$ cat config.mk
export PLATFORM = ihp-sg13g2
export DESIGN_NAME = rotation_slice_timer
export DESIGN_NICKNAME = d
export VERILOG_FILES = /design/src/rtl/spirose_pkg.sv /design/src/rtl/hall_debouncer.sv /design/src/rtl/rotation_slice_timer.sv
export SDC_FILE = /design/constraint.sdc
export NUM_CORES = 1
export LEC_CHECK = 0
export ABC_CLOCK_PERIOD_IN_PS = 2680
export CORE_ASPECT_RATIO = 1.5
export CORE_MARGIN = 20
export CORE_UTILIZATION = 30
export CTS_CLUSTER_SIZE = 5
export DETAILED_ROUTE_END_ITERATION = 8
export DONT_BUFFER_PORTS = 1
export PLACE_DENSITY = 0.43
export SKIP_CTS_REPAIR_TIMING = 1
export SLEW_MARGIN = 40
export SYNTH_ARGS = -nofsm -noshare
export SYNTH_HDL_FRONTEND = slang
export SYNTH_SLANG_ARGS = --single-unit
$ cat constraint.sdc
create_clock -name clk_33 -period 2.68 [get_ports clk_33]
set_input_delay 0.536 -clock clk_33 [delete_from_list [all_inputs] [get_ports clk_33]]
set_output_delay 0.536 -clock clk_33 [all_outputs]
set_load 0.05 [all_outputs]
$ cat src/rtl/spirose_pkg.sv
// Shared types and timing constants for the rotor front end and column_mux.
// Slice periods below MIN_SLICE_CYCLES cannot fit a full column drive sweep.
package spirose_pkg;

   typedef enum logic [1:0] {
      IDLE    = 2'd0,
      ACQUIRE = 2'd1,
      RUN     = 2'd2
   } rot_state_t;

   localparam int unsigned COLUMN_DRIVE_CYCLES = 331;
   localparam int unsigned N_COLUMNS           = 8;
   localparam int unsigned MIN_SLICE_CYCLES    = COLUMN_DRIVE_CYCLES * N_COLUMNS;

endpackage

$ cat src/rtl/hall_debouncer.sv
// Hall sensor conditioning: 2-FF synchronizer, stability filter, falling-edge pulse.
// Latency: rev_evt 2 + DEBOUNCE_CYCLES cycles after a hall_n fall (+/-1 sync phase).
// No backpressure: rev_evt is a free-running one-cycle pulse.
module hall_debouncer #(
   parameter int unsigned DEBOUNCE_CYCLES = 64
) (
   input  logic clk_33,
   input  logic nrst,
   input  logic hall_n,
   output logic rev_evt
);

   localparam int unsigned CW = (DEBOUNCE_CYCLES > 1) ? $clog2(DEBOUNCE_CYCLES) : 1;
   localparam logic [CW-1:0] CNT_LAST = CW'(DEBOUNCE_CYCLES - 1);

   logic          sync1_q, sync2_q;
   logic          level_q, level_d;
   logic [CW-1:0] cnt_q, cnt_d;
   logic          rev_q, rev_d;

   // Counter only runs while the synchronized input disagrees with the accepted level.
   always_comb begin
      level_d = level_q;
      cnt_d   = '0;
      if (sync2_q != level_q) begin
         if (cnt_q == CNT_LAST) begin
            level_d = sync2_q;
         end else begin
            cnt_d = cnt_q + CW'(1);
         end
      end
      rev_d = level_q & ~level_d;
   end

   always_ff @(posedge clk_33 or negedge nrst) begin
      if (!nrst) begin
         sync1_q <= 1'b1;
         sync2_q <= 1'b1;
         level_q <= 1'b1;
         cnt_q   <= '0;
         rev_q   <= 1'b0;
      end else begin
         sync1_q <= hall_n;
         sync2_q <= sync1_q;
         level_q <= level_d;
         cnt_q   <= cnt_d;
         rev_q   <= rev_d;
      end
   end

   assign rev_evt = rev_q;

endmodule

$ cat src/rtl/rotation_slice_timer.sv
// Splits each rotor revolution into N_SLICES evenly spaced framebuffer_sync pulses.
// Latency: first sync one cycle after the accepting rev_evt; outputs registered.
// No backpressure: pulses free-run; overspeed or stall suppresses them.
module rotation_slice_timer #(
   parameter int unsigned N_SLICES         = 128,
   parameter int unsigned PERIOD_BITS      = 24,
   parameter int unsigned DEBOUNCE_CYCLES  = 64,
   parameter int unsigned MIN_SLICE_CYCLES = spirose_pkg::MIN_SLICE_CYCLES
) (
   input  logic                        clk_33,
   input  logic                        nrst,
   input  logic                        hall_n,
   output logic                        framebuffer_sync,
   output logic [$clog2(N_SLICES)-1:0] slice_idx,
   output logic                        running,
   output logic                        overspeed,
   output logic [PERIOD_BITS-1:0]      period
);

   import spirose_pkg::*;

   localparam int unsigned SB = $clog2(N_SLICES);
   localparam int unsigned TB = PERIOD_BITS - SB;
   localparam logic [SB-1:0] IDX_LAST = SB'(N_SLICES - 1);

   logic                   rev_evt;
   logic                   rev_sat;
   logic                   meas_ok;
   logic [PERIOD_BITS-1:0] meas;
   logic [TB-1:0]          slice_per;

   rot_state_t             state_q, state_d;
   logic [PERIOD_BITS-1:0] rev_cnt_q, rev_cnt_d;
   logic [PERIOD_BITS-1:0] period_q, period_d;
   logic [TB-1:0]          tmr_q, tmr_d;
   logic [SB-1:0]          idx_q, idx_d;
   logic                   sync_q, sync_d;
   logic                   ovs_q, ovs_d;

   hall_debouncer #(
      .DEBOUNCE_CYCLES(DEBOUNCE_CYCLES)
   ) u_hall_debouncer (
      .clk_33 (clk_33),
      .nrst   (nrst),
      .hall_n (hall_n),
      .rev_evt(rev_evt)
   );

   assign rev_sat   = &rev_cnt_q;
   assign meas      = rev_cnt_q + PERIOD_BITS'(1);
   assign slice_per = meas[PERIOD_BITS-1:SB];
   assign meas_ok   = 32'(slice_per) >= MIN_SLICE_CYCLES;

   always_comb begin
      rev_cnt_d = rev_evt ? '0 : (rev_sat ? rev_cnt_q : rev_cnt_q + PERIOD_BITS'(1));
      state_d   = state_q;
      period_d  = period_q;
      tmr_d     = tmr_q;
      idx_d     = idx_q;
      sync_d    = 1'b0;
      ovs_d     = ovs_q;
      case (state_q)
         IDLE: begin
            // No valid reference edge yet, so this event only starts a measurement.
            if (rev_evt) state_d = ACQUIRE;
         end
         ACQUIRE, RUN: begin
            if (rev_sat) begin
               state_d = IDLE;
               idx_d   = '0;
               tmr_d   = '0;
            end else if (rev_evt) begin
               idx_d = '0;
               if (meas_ok) begin
                  state_d  = RUN;
                  ovs_d    = 1'b0;
                  period_d = meas;
                  sync_d   = 1'b1;
                  tmr_d    = slice_per - TB'(1);
               end else begin
                  state_d = ACQUIRE;
                  ovs_d   = 1'b1;
                  tmr_d   = '0;
               end
            end else if (state_q == RUN) begin
               if (tmr_q != '0) begin
                  tmr_d = tmr_q - TB'(1);
               end else if (idx_q != IDX_LAST) begin
                  sync_d = 1'b1;
                  idx_d  = idx_q + SB'(1);
                  tmr_d  = period_q[PERIOD_BITS-1:SB] - TB'(1);
               end
            end
         end
         default: state_d = IDLE;
      endcase
   end

   always_ff @(posedge clk_33 or negedge nrst) begin
      if (!nrst) begin
         state_q   <= IDLE;
         rev_cnt_q <= '0;
         period_q  <= '0;
         tmr_q     <= '0;
         idx_q     <= '0;
         sync_q    <= 1'b0;
         ovs_q     <= 1'b0;
      end else begin
         state_q   <= state_d;
         rev_cnt_q <= rev_cnt_d;
         period_q  <= period_d;
         tmr_q     <= tmr_d;
         idx_q     <= idx_d;
         sync_q    <= sync_d;
         ovs_q     <= ovs_d;
      end
   end

   assign framebuffer_sync = sync_q;
   assign slice_idx        = idx_q;
   assign running          = (state_q == RUN);
   assign overspeed        = ovs_q;
   assign period           = period_q;

endmodule
======== After elaboration in Yosys (flattened, before gate mapping) ========
Cells that the tools add are included.
storage, ports and cells
  flip-flop bits (word level) ............. 86
  latch bits .............................. 0
  RAM bits ................................ 0
  ROM bits ................................ 0
  input bits .............................. 3
  output and inout port bits .............. 34
  logic and storage cells ................. 73
  memories kept ........................... 0
operators by class
  add/subtract/negate cells ............... 6
  multipliers ............................. 0
  divide/modulo/power cells ............... 0
  $lt $le $gt $ge ......................... 1
  eq/ne operators ......................... 9
  shift operators ......................... 0
  mux-type cells .......................... 30
  bitwise logic cells ..................... 3
  reductions and logical operators ........ 12
operators with widths
  cell                   count
  $mux 17                6
  $sub 17x1->17 const B  3
  $mux 24                2
  $mux 7                 5
  $add 24x1->24 const B  1
  $reduce_and 24->1      1
  $ge 17x12->1 const B   1
  $reduce_bool 17->1     1
  $mux 6                 2
  $mux 1                 10
  $mux 2                 4
  $reduce_and 4->1       2
  $add 7x1->7 const B    1
  $ne 7x7->1 const B     1
  $add 6x1->6 const B    1
  $eq 6x6->1 const B     1
  $ne 3x2->1 const B     2
  $reduce_and 3->1       2
  $reduce_bool 3->1      2
  $ne 2x1->1 const B     2
  $pmux 2 s2             1
  $reduce_bool 4->1      1
  $eq 2x1->1 const B     1
  $eq 2x2->1 const B     1
  other kinds (6)        7

======== Logic depth before layout (Yosys ltp) ========
Gate-level depths: netlist of the first run.
  depth in word-level cells ............... 7
  gate-level depth with buffers ........... 13
  depth with buffers taken out ............ 8

======== Cells and area by module ========
Synthesis of the first run repeated with hierarchy kept, for this count alone.
second synthesis, totals
  cell total of the unflattened synthesis .. 578
  area total of the unflattened synthesis .. 9254.9 um2
modules (own cells, without submodules)
  module                times used  cells an instance  area each (um2)  seq. area each (um2)
  rotation_slice_timer  1           546                8536.4           3723.1
  hall_debouncer        1           32                 718.5            489.9

======== Worst setup path before layout of the first run ========
OpenSTA, ideal clock, no wires.
  kind .................................... register -> register
  start point ............................. register period_q[7] (netlist: period[7])
  end point ............................... register tmr_q[14]
  library setup time ...................... 0.125 ns
  arrival ................................. 1.484 ns
  data required time ...................... 2.555 ns
  setup slack ............................. 1.071 ns
  stages on the path, launching flop included .. 11
  path buffers ............................ 2
  clock period less this slack ............ 1.609 ns
  cells stage by stage .................... dfrbpq_1 -> buf_2 -> nor4_2 -> nand2_1 -> a21o_1 -> buf_2 -> nor4_2 -> nand2b_1 -> a221oi_1 -> nand2b_1 -> nand3_1
on the way
  word-level cells in the longest chain between the ends .. 6
RTL lines
  element                   RTL line                     RTL
  start: declaration        rotation_slice_timer.sv:34   logic [PERIOD_BITS-1:0] period_q, period_d;
  start signal: assignment  rotation_slice_timer.sv:111  period_q <= period_d;
  $sub 17x1->17             rotation_slice_timer.sv:91   tmr_d = period_q[PERIOD_BITS-1:SB] - TB'(1);
  $mux 17                   rotation_slice_timer.sv:88   end else if (idx_q != IDX_LAST) begin
  $mux 17                   rotation_slice_timer.sv:86   if (tmr_q != '0) begin
  $mux 17                   rotation_slice_timer.sv:85   end else if (state_q == RUN) begin
  $mux 17                   rotation_slice_timer.sv:72   end else if (rev_evt) begin
  $mux 17                   rotation_slice_timer.sv:68   if (rev_sat) begin
  end signal: assignment    rotation_slice_timer.sv:112  tmr_q <= tmr_d;
  end: declaration          rotation_slice_timer.sv:35   logic [TB-1:0] tmr_q, tmr_d;
No other way between the ends. The select of a mux whose other input is x is not followed.
A chain may end at the register's enable or synchronous reset.

======== Worst setup path in the final report of the first run ========
  start point ............................. register rev_cnt_q[0]
  end point ............................... register tmr_q[6]
on the way
  word-level cells in the longest chain between the ends .. 5
  elaborated cells on any way between the ends .. 10
  those cells by class .................... 2 x add/sub; 1 x order compare; 3 x mux; 4 x reduce/logical
RTL lines
  element                                        RTL line                                                RTL
  start: declaration                             rotation_slice_timer.sv:33                              logic [PERIOD_BITS-1:0] rev_cnt_q, rev_cnt_d;
  start signal: assignment                       rotation_slice_timer.sv:110                             rev_cnt_q <= rev_cnt_d;
  $add 24x1->24                                  rotation_slice_timer.sv:50                              assign meas = rev_cnt_q + PERIOD_BITS'(1);
  $sub 17x1->17 or $ge 17x12->1 (tied branches)  rotation_slice_timer.sv:79, rotation_slice_timer.sv:52
  $mux 17                                        rotation_slice_timer.sv:74                              if (meas_ok) begin
  $mux 17                                        rotation_slice_timer.sv:72
  $mux 17                                        rotation_slice_timer.sv:68
Several ways; a longest one is shown, not always the timed one.

==> out/metrics.yaml, run 1 <==
critPathMaxFanout: 8
grt_pass1_wl_um: 28600
violations: "max-fanout violations"
fin_cells: 600
rsz0062_at_grt: "false"
vias: 4097
syn_inst: 588
yosys.area.top_type: "dfrbpq_1"
cp_slowest_cell: "dfrbpq_1"
p_total_mw: 3.07
peakVddDrop_uv: 5340
synth_commonest_cells: "dfrbpq_1, o21ai_1, nand2_1"
end_kind: "flip-flop"
grtUsageTotal_pct: 5.49
path_buf_inv: 3
reg2reg_to: "tmr_q[6]"
grt_max_degree: 87
h-tree-depth: 4
die-area_mm2: 0.0462
initial_utilization_pct: 30.9
relSlewSlack_pct: 79.0
fmax_ghz: 0.466
yosysSeqAreaShare_pct: 46.2
reg2reg_from: "rev_cnt_q[0]"
pin_count: 37
critPathKind: "flip-flop to flip-flop"
yosysUniqueCellTypes: 33
syn-cell-area_mm2: 0.00912
synth-seq-cells: 86
skew_ps: 10.5
max-clock-path-buffers: 2
chipWidth_um: 182
synthTopCellsByArea: "dfrbpq_1, o21ai_1, a21oi_1"
slew_viol_final: 0
drc: 0
p_per_area_mw_per_mm2: 319
path_clk_slew_ps: 30
setup_tns_ps: 0
timing.critical_path.depth: 11
grt-ovfl-total: 0
taps: 0
rows: 55
whs_ps: 194
clk_latency_ps: 300
wl_um: 18100
setup_violations: 0
nNetsFinal: 595
cts_tree: "done"
grt_pass1_vias: 4134
synth-main-ff-cell: "dfrbpq_1"
area_growth_pct: 5.77
wl_per_cell_um: 30.2
die_h_um: 254
drv_fanout: 1
hold_viol_final: 0
crit_chain: "nand4_1, buf_1, nor2_2, a221oi_1, o21ai_1, a21o_1, nand2_1, buf_1, buf_1, nand2b_1, nand3_1"
globalplace.congestion: 0.473
synth_top_cell_area_share_pct: 46.2
nFillCells: 1963
worstPathArrival_ps: 2320
start_kind: "flip-flop"
multiInputGateArea_mm2: 0.00429
synth_nets: 591
regArea_mm2: 0.00421
startpoint: "rev_cnt_q[0]"
final.min_clock_period_ps: 2150
cp.required_ps: 2850
cts_made_buffers: 17
synth_most_common_cell: "dfrbpq_1"
dp_cells: 573
via_per_inst: 6.83
root_buffer: "buf_8"
dp_hpwl_um: 13800
cpMostUsedCell: "buf_1"
drive_above_1_share_pct: 5.17
p_leak_nw: 1290
period_share_pct: 80.1
core-area_mm2: 0.0295
r2r_cells: 11
n_antenna_cell: 0
slowest_delay_ps: 250
max_cap_violations: 0
tightest_slew_ps: 526
endpoint: "tmr_q[6]"
dr.pass1.iters: 5
r2r_slack_ps: 530
status: "complete, but fails checks"
ant_nets: 0
io_buffers: 0
antenna_found_initial: 0
crit_family: "simple AND/OR/NAND/NOR gates"
drt-initial-drc-count: 202
clock_sinks: 86
syn_area_per_cell_um2: 15.5
yosys_warnings: 1
hp-class: "flip-flop to flip-flop"
## worst register-to-register path: stages, from the launching register on
cell and delay (ps):
dfrbpq_1 250, nand4_1 250, buf_1 180, nor2_2 180, a221oi_1 140, o21ai_1 230, a21o_1 180, nand2_1 100
buf_1 200, buf_1 170, nand2b_1 110, nand3_1 40
## worst min-delay path by stage
stage | start | endpoint | slack [ps] | cells past startpoint
2_1_floorplan | u_hall_debouncer.sync1_q | u_hall_debouncer.sync2_q | 180 | 0
3_3_place_gp | u_hall_debouncer.sync1_q | u_hall_debouncer.sync2_q | 190 | 0
3_5_place_dp | u_hall_debouncer.sync1_q | u_hall_debouncer.sync2_q | 190 | 0
4_1_cts | u_hall_debouncer.sync1_q | u_hall_debouncer.sync2_q | 200 | 0
5_1_grt | u_hall_debouncer.sync1_q | u_hall_debouncer.sync2_q | 200 | 0
6_report | u_hall_debouncer.sync1_q | u_hall_debouncer.sync2_q | 190 | 0
## cell type report
class                           count  area share (%)
Clock buffer                       17            7.77
Timing Repair Buffer               30            2.28
Clock inverter                     10           0.564
Multi-Input combinational cell    435            44.5
Sequential cell                    86            43.7
Inverter                           22            1.24
## placed cells by master (no fill, tap or decap)
cell,Yosys,final
dfrbpq_1,86,86
o21ai_1,64,64
nand2_1,62,62
a21oi_1,58,58
nor2_1,40,40
inv_1,22,32
buf_1,18,29
nand3_1,28,28
xnor2_1,26,26
nor3_1,21,21
xor2_1,19,19
and2_1,17,17
buf_16,0,16
a22oi_1,15,15
nand2b_1,14,14
nor4_1,11,11
and3_1,8,8
nand4_1,7,7
a21o_1,7,7
nor2b_1,5,5
nor2_2,5,5
a221oi_1,5,5
nor4_2,4,4
or2_1,4,4
mux2_1,4,4
or3_1,3,3
nand2_2,2,2
and4_1,2,2
or4_1,2,2
nor3_2,1,1
a21oi_2,1,1
buf_8,5,1
buf_2,13,1
## report_power, final
part / switching, mW / internal (mW)
combinational: 0.00223 / 0.00225
clock: 0.426 / 0.904
sequential: 0.00223 / 1.74
## logic make-up after synthesis
logic type,after synthesis,synth area share (%)
compound gates,150,15.8
xor+xnor,45,7.16
buf+inv,67,6.76
flops,86,46.2
mux,4,0.796
simple gates,236,23.3
## metal layers
| metal | vias up | wire (um) | track usage, % |
|---|---|---|---|
| Metal4 | 0 | 472 | 0.0864 |
| Metal3 | 83 | 6990 | 7.47 |
| Metal5 | - | 0 | 0 |
| Metal1 | 2118 | - | - |
| Metal2 | 1896 | 10700 | 15.3 |
## per-stage QoR
stage               util [%]  instance area (um^2)  setup slack, ps
finish                  32.7                  9650              533
global route            32.7                  9650              268
CTS                     32.7                  9650              479
detailed placement      29.9                  8850              498
global placement        29.9                  8850              531
floorplan                  -                  9120             1070
## sequential cells by signal, summed over array words and instances, names as in the netlist
register,count
period,24
rev_cnt_q,24
tmr_q,17
slice_idx,7
u_hall_debouncer.cnt_q,6
state_q,2
framebuffer_sync,1
overspeed,1
u_hall_debouncer.level_q,1
u_hall_debouncer.rev_evt,1
u_hall_debouncer.sync1_q,1
u_hall_debouncer.sync2_q,1
Power figures use the tool's default switching activity.
==> run 2: changes to the inputs <==
--- a/config.mk
+++ b/config.mk
@@ -5,14 +5,15 @@
 export SDC_FILE = /design/constraint.sdc
 export NUM_CORES = 1
 export LEC_CHECK = 0
-export ABC_CLOCK_PERIOD_IN_PS = 2680
+export ABC_AREA = 1
+export ABC_CLOCK_PERIOD_IN_PS = 1900
 export CORE_ASPECT_RATIO = 1.5
 export CORE_MARGIN = 20
 export CORE_UTILIZATION = 30
 export CTS_CLUSTER_SIZE = 5
 export DETAILED_ROUTE_END_ITERATION = 8
 export DONT_BUFFER_PORTS = 1
-export PLACE_DENSITY = 0.43
+export PLACE_DENSITY = 0.45
 export SKIP_CTS_REPAIR_TIMING = 1
 export SLEW_MARGIN = 40
 export SYNTH_ARGS = -nofsm -noshare
==> constraint.sdc (replaced) <==
create_clock -name clk_33 -period 1.9 [get_ports clk_33]
set_input_delay 0.38 -clock clk_33 [delete_from_list [all_inputs] [get_ports clk_33]]
set_output_delay 0.38 -clock clk_33 [all_outputs]
set_load 0.05 [all_outputs]
==> out/metrics.yaml, run 2 <==
status: "complete, but fails checks"
violations: "max-fanout violations, negative setup slack"
drive_above_1_share_pct: 17.7
end_kind: "flip-flop"
syn-cell-area_mm2: 0.00843
p_per_area_mw_per_mm2: 404
cts_tree: "done"
slowest_delay_ps: 190
utilization_pct: 39.3
hold_viol_final: 0
synth-main-ff-cell: "dfrbpq_1"
path_clk_slew_ps: 30
grt_pass1_wl_um: 27200
wl_um: 17200
final_common_cell: "buf_1"
start_kind: "flip-flop"
antenna_found_initial: 0
h-tree-depth: 4
clk_latency_ps: 300
rows: 53
startpoint: "rev_cnt_q[0]"
globalplace.congestion: 0.475
cp.required_ps: 2070
relSlewSlack_pct: 88.0
peakVddDrop_uv: 4700
core-area_mm2: 0.0273
fmax_ghz: 0.420
synthTopCellsByArea: "dfrbpq_1, a21oi_1, nand2_1"
critPathKind: "flip-flop to flip-flop"
max_cap_violations: 0
grt_pass1_vias: 4237
reg2reg_to: "tmr_q[11]"
yosysSeqAreaShare_pct: 50.0
endpoint: "tmr_q[11]"
yosys.area.top_type: "dfrbpq_1"
drc: 0
setup_violations: 71
dp_hpwl_um: 13000
root_buffer: "buf_8"
cp_slowest_cell: "dfrbpq_2"
skew_ps: 6.89
vias: 4099
taps: 0
drt-initial-drc-count: 142
nNetsFinal: 736
yosysUniqueCellTypes: 27
p_leak_nw: 1090
hp-class: "input port to flip-flop"
rsz0062_at_grt: "true"
clock_sinks: 86
pin_count: 37
final_cell_mix: "buf_1, dfrbpq_1, a21oi_1, nand2_1, inv_1"
die-area_mm2: 0.0434
die_h_um: 245
dr.pass1.iters: 4
chipWidth_um: 177
wl_per_cell_um: 23.2
syn_area_per_cell_um2: 15.0
r2r_slack_ps: -480
synth_commonest_cells: "a21oi_1, dfrbpq_1, nand2_1"
area_growth_pct: 27.3
slew_viol_final: 0
wl_metal4_um: 238
synth-seq-cells: 86
cts_made_buffers: 17
synth_most_common_cell: "a21oi_1"
grt-ovfl-total: 0
io_buffers: 0
drt-metal2-wl_um: 9930
synth_top_cell_area_share_pct: 50.0
n_antenna_cell: 0
grt_max_degree: 87
r2r_cells: 21
whs_ps: 131
initial_utilization_pct: 30.9
worstPathArrival_ps: 2560
synth_nets: 565
ant_nets: 0
routed-wl-metal3_um: 7010
tightest_slew_ps: 302
drv_fanout: 1
setup_ws_ps: -483
crit_chain: "nand2_2, nor3_2, nand3_1, nor3_2, nand4_1, nor2b_2, nand2_2, buf_1, nor2_1, nand3_1, nor2_1, nand3_1, nand2_1, nand2_2, nand2_2, nor2_2, buf_1, a21oi_2, buf_2, nand3_1, a21oi_1"
reg2reg_from: "rev_cnt_q[0]"
syn_inst: 562
yosys_warnings: 1
final.min_clock_period_ps: 2380
grtUsageTotal_pct: 5.57
max-clock-path-buffers: 2
via_per_inst: 5.53
period_share_pct: 125
critPathMaxFanout: 6
[run 2: cell type report]
| cell class | count | area (um^2) |
|---|---|---|
| repair buffers | 173 | 1530 |
| clock inverters | 10 | 54.4 |
| flip-flops and latches | 86 | 4220 |
| clock buffers | 17 | 749 |
| multi-input cells | 401 | 3860 |
| inverters | 54 | 310 |
| fillers | 1773 | 16600 |
[run 2: report_power, final]
part	total (mW)	switching, mW	internal, mW
Sequential	2.45	0.00197	2.45
Clock	1.88	0.607	1.28
Combinational	0.00465	0.00262	0.00194
Total	4.34	0.611	3.73
[run 2: per-stage QoR]
| step | instances | power [mW] | worst slack, ps | TNS (ps) | area, um^2 |
|---|---|---|---|---|---|
| floorplan | 562 | 2.48 | -442 | -20040 | 8560 |
| global placement | 697 | 2.48 | -437 | -19640 | 9540 |
| detailed placement | 697 | 2.48 | -471 | -22790 | 9540 |
| CTS | 724 | 4.37 | -484 | -23710 | 10300 |
| global route | 741 | 4.45 | -698 | -39500 | 10700 |
| finish | 741 | 4.34 | -483 | -23260 | 10700 |
[run 2: worst min path at each step]
stage	cells past startpoint	slack, ps	from	end
2_1_floorplan	0	180	u_hall_debouncer.sync1_q	u_hall_debouncer.sync2_q
3_3_place_gp	0	190	u_hall_debouncer.sync1_q	u_hall_debouncer.sync2_q
3_5_place_dp	0	190	u_hall_debouncer.sync1_q	u_hall_debouncer.sync2_q
4_1_cts	1	110	hall_n	u_hall_debouncer.sync1_q
5_1_grt	1	100	hall_n	u_hall_debouncer.sync1_q
6_report	1	130	hall_n	u_hall_debouncer.sync1_q
[run 2: per-layer routing]
metal / share of wire, % / track usage [%]
Metal5: 0 / 0
Metal4: 1.4 / 0.0615
Metal3: 41 / 8.23
Metal2: 58 / 14.7
[run 2: logic make-up (layout without fill, tap and decap cells)]
family / Yosys count / in the layout / share of synthesized area (%)
and+or+nand+nor: 243 / 243 / 23.9
xor gates and xnor gates: 39 / 39 / 6.72
buffers and inverters: 75 / 254 / 6.26
AOI/OAI and AO/OA: 119 / 119 / 13.1
DFF: 86 / 86 / 50.0
[run 2: worst max-delay path, delay by kind of cell (launching register included)]
| family | cells | cell delay [ps] |
|---|---|---|
| AOI/OAI and AO/OA | 2 | 260 |
| buffers and inverters | 3 | 320 |
| DFF | 1 | 190 |
| and+or+nand+nor | 16 | 1500 |
==> run 3: changes to the inputs <==
--- a/config.mk
+++ b/config.mk
@@ -5,15 +5,14 @@
 export SDC_FILE = /design/constraint.sdc
 export NUM_CORES = 1
 export LEC_CHECK = 0
-export ABC_AREA = 1
-export ABC_CLOCK_PERIOD_IN_PS = 1900
+export ABC_CLOCK_PERIOD_IN_PS = 3000
 export CORE_ASPECT_RATIO = 1.5
 export CORE_MARGIN = 20
 export CORE_UTILIZATION = 30
 export CTS_CLUSTER_SIZE = 5
 export DETAILED_ROUTE_END_ITERATION = 8
 export DONT_BUFFER_PORTS = 1
-export PLACE_DENSITY = 0.45
+export PLACE_DENSITY = 0.43
 export SKIP_CTS_REPAIR_TIMING = 1
 export SLEW_MARGIN = 40
 export SYNTH_ARGS = -nofsm -noshare
==> constraint.sdc (replaced) <==
create_clock -name clk_33 -period 3 [get_ports clk_33]
set_input_delay 0.6 -clock clk_33 [delete_from_list [all_inputs] [get_ports clk_33]]
set_output_delay 0.6 -clock clk_33 [all_outputs]
set_load 0.05 [all_outputs]
==> out/metrics.yaml, run 3 (synthesis results as in run 1) <==
wl_um: 18400
min_to: "u_hall_debouncer.sync2_q"
r2r_cells: 9
chipWidth_um: 182
p_leak_nw: 1290
maxUsedRoutingLayer: "Metal4"
fmax_ghz: 0.430
max-clock-path-buffers: 2
setup_tns_ps: 0
end_kind: "flip-flop"
p_int_mw: 2.36
rsz0062_at_grt: "false"
hold_viol_final: 0
path_clk_slew_ps: 30
rows: 55
grt_pass1_wl_um: 28300
final_cell_mix: "dfrbpq_1, o21ai_1, nand2_1, a21oi_1, nor2_1"
tightest_slew_ps: 440
core-area_mm2: 0.0295
period_share_pct: 77.4
drc: 0
drt-metal2-wl_um: 10300
min_from: "u_hall_debouncer.sync1_q"
startpoint: "rev_cnt_q[0]"
wl_metal4_um: 901
p_total_mw: 2.75
die_h_um: 254
grt_max_degree: 87
root_buffer: "buf_8"
status: "complete, but fails checks"
p_per_area_mw_per_mm2: 285
clkPwrFrac_pct: 43.4
area_growth_pct: 5.83
initial_utilization_pct: 30.9
p_seq_share_pct: 56.4
dp_hpwl_um: 13900
critPathKind: "flip-flop to flip-flop"
peakVddDrop_uv: 11900
taps: 0
die-area_mm2: 0.0462
reg2reg_from: "rev_cnt_q[0]"
p_sw_share_pct: 14.2
grt-ovfl-total: 0
max_cap_violations: 0
cts_tree: "done"
antenna_found_initial: 0
power_frac_comb_pct: 0.1
grt_pass1_vias: 4015
fin_area_mm2: 0.00965
clock_sinks: 86
vias: 4172
critPathMaxFanout: 8
globalplace.congestion: 0.470
hp-class: "flip-flop to flip-flop"
reg2reg_to: "period[3]"
wl_per_cell_um: 30.6
switchingPower_uw: 390
drive_above_1_share_pct: 4.99
relSlewSlack_pct: 82.4
clk_latency_ps: 300
grtUsageTotal_pct: 5.49
start_kind: "flip-flop"
slew_viol_final: 0
place_area_mm2: 0.00885
skew_ps: 4.22
dr.pass1.iters: 4
r2r_slack_ps: 680
h-tree-depth: 4
n_antenna_cell: 0
io_buffers: 0
final_common_cell: "dfrbpq_1"
worstPathArrival_ps: 2490
cts_made_buffers: 17
pin_count: 37
drv_fanout: 1
nNetsFinal: 596
min_path_cells: 0
final.min_clock_period_ps: 2320
cp.required_ps: 3170
setup_violations: 0
violations: "max-fanout violations"
routed-wl-metal3_um: 7260
ant_nets: 0
drt-initial-drc-count: 216
via_per_inst: 6.94
-- run 3: changes by cell type in the layout (fill, tap and decap cells not counted), sizes merged, moves of 29 or more --
cell	before	now
a21oi	92	59
inv	64	32
nor2	74	45
nand2	94	64
buf	190	48
o21ai	24	64
-- run 3: metrics by stage --
step                std cells  setup slack (ps)  util, %  hold WS, ps
finish                    601               677     32.7          192
global route              601               401     32.7          194
CTS                       601               600     32.7          192
detailed placement        574               599     30.0          184
global placement          574               686     30.0          186
floorplan                 588              1390        -          184
-- run 3: how the worst max path moves through the flow --
stage | end | slack (ps) | cells after the start
6_report | period[3] | 680 | 9
4_1_cts | period[0] | 600 | 10
3_5_place_dp | period[1] | 600 | 9
2_1_floorplan | tmr_q[14] | 1390 | 10
3_3_place_gp | period[0] | 690 | 10
5_1_grt | period[0] | 400 | 10
-- run 3: power by group through the flow --
| stage | logic, mW | registers [mW] | clock network, mW |
|---|---|---|---|
| floorplan | 0.00346 | 1.57 | 0 |
| global route | 0.00442 | 1.55 | 1.26 |
| detailed placement | 0.00419 | 1.57 | 0 |
| finish | 0.00400 | 1.55 | 1.20 |
| CTS | 0.00410 | 1.55 | 1.22 |
| global placement | 0.00385 | 1.57 | 0 |
-- run 3: area by class of cell --
type,count,area [um^2]
repair buffers,31,225
clock inverters,10,54.4
fillers,1964,19900
flip-flops and latches,86,4210
inverters,22,120
clock buffers,17,749
multi-input cells,435,4290
-- run 3: layer usage --
layer	vias to the layer above	track usage, %
Metal5	-	0
Metal4	0	0.0864
Metal3	122	7.59
Metal2	1927	15.2
Metal1	2123	-
-- run 3: worst max-delay path: stages, from the launching register on --
cell      delay [ps]
dfrbpq_1         240
nand4_1          410
nor4_2           410
o21ai_1          150
o21ai_1          130
a21o_1           180
nand2_1          180
buf_1            210
buf_1            170
o21ai_1          110
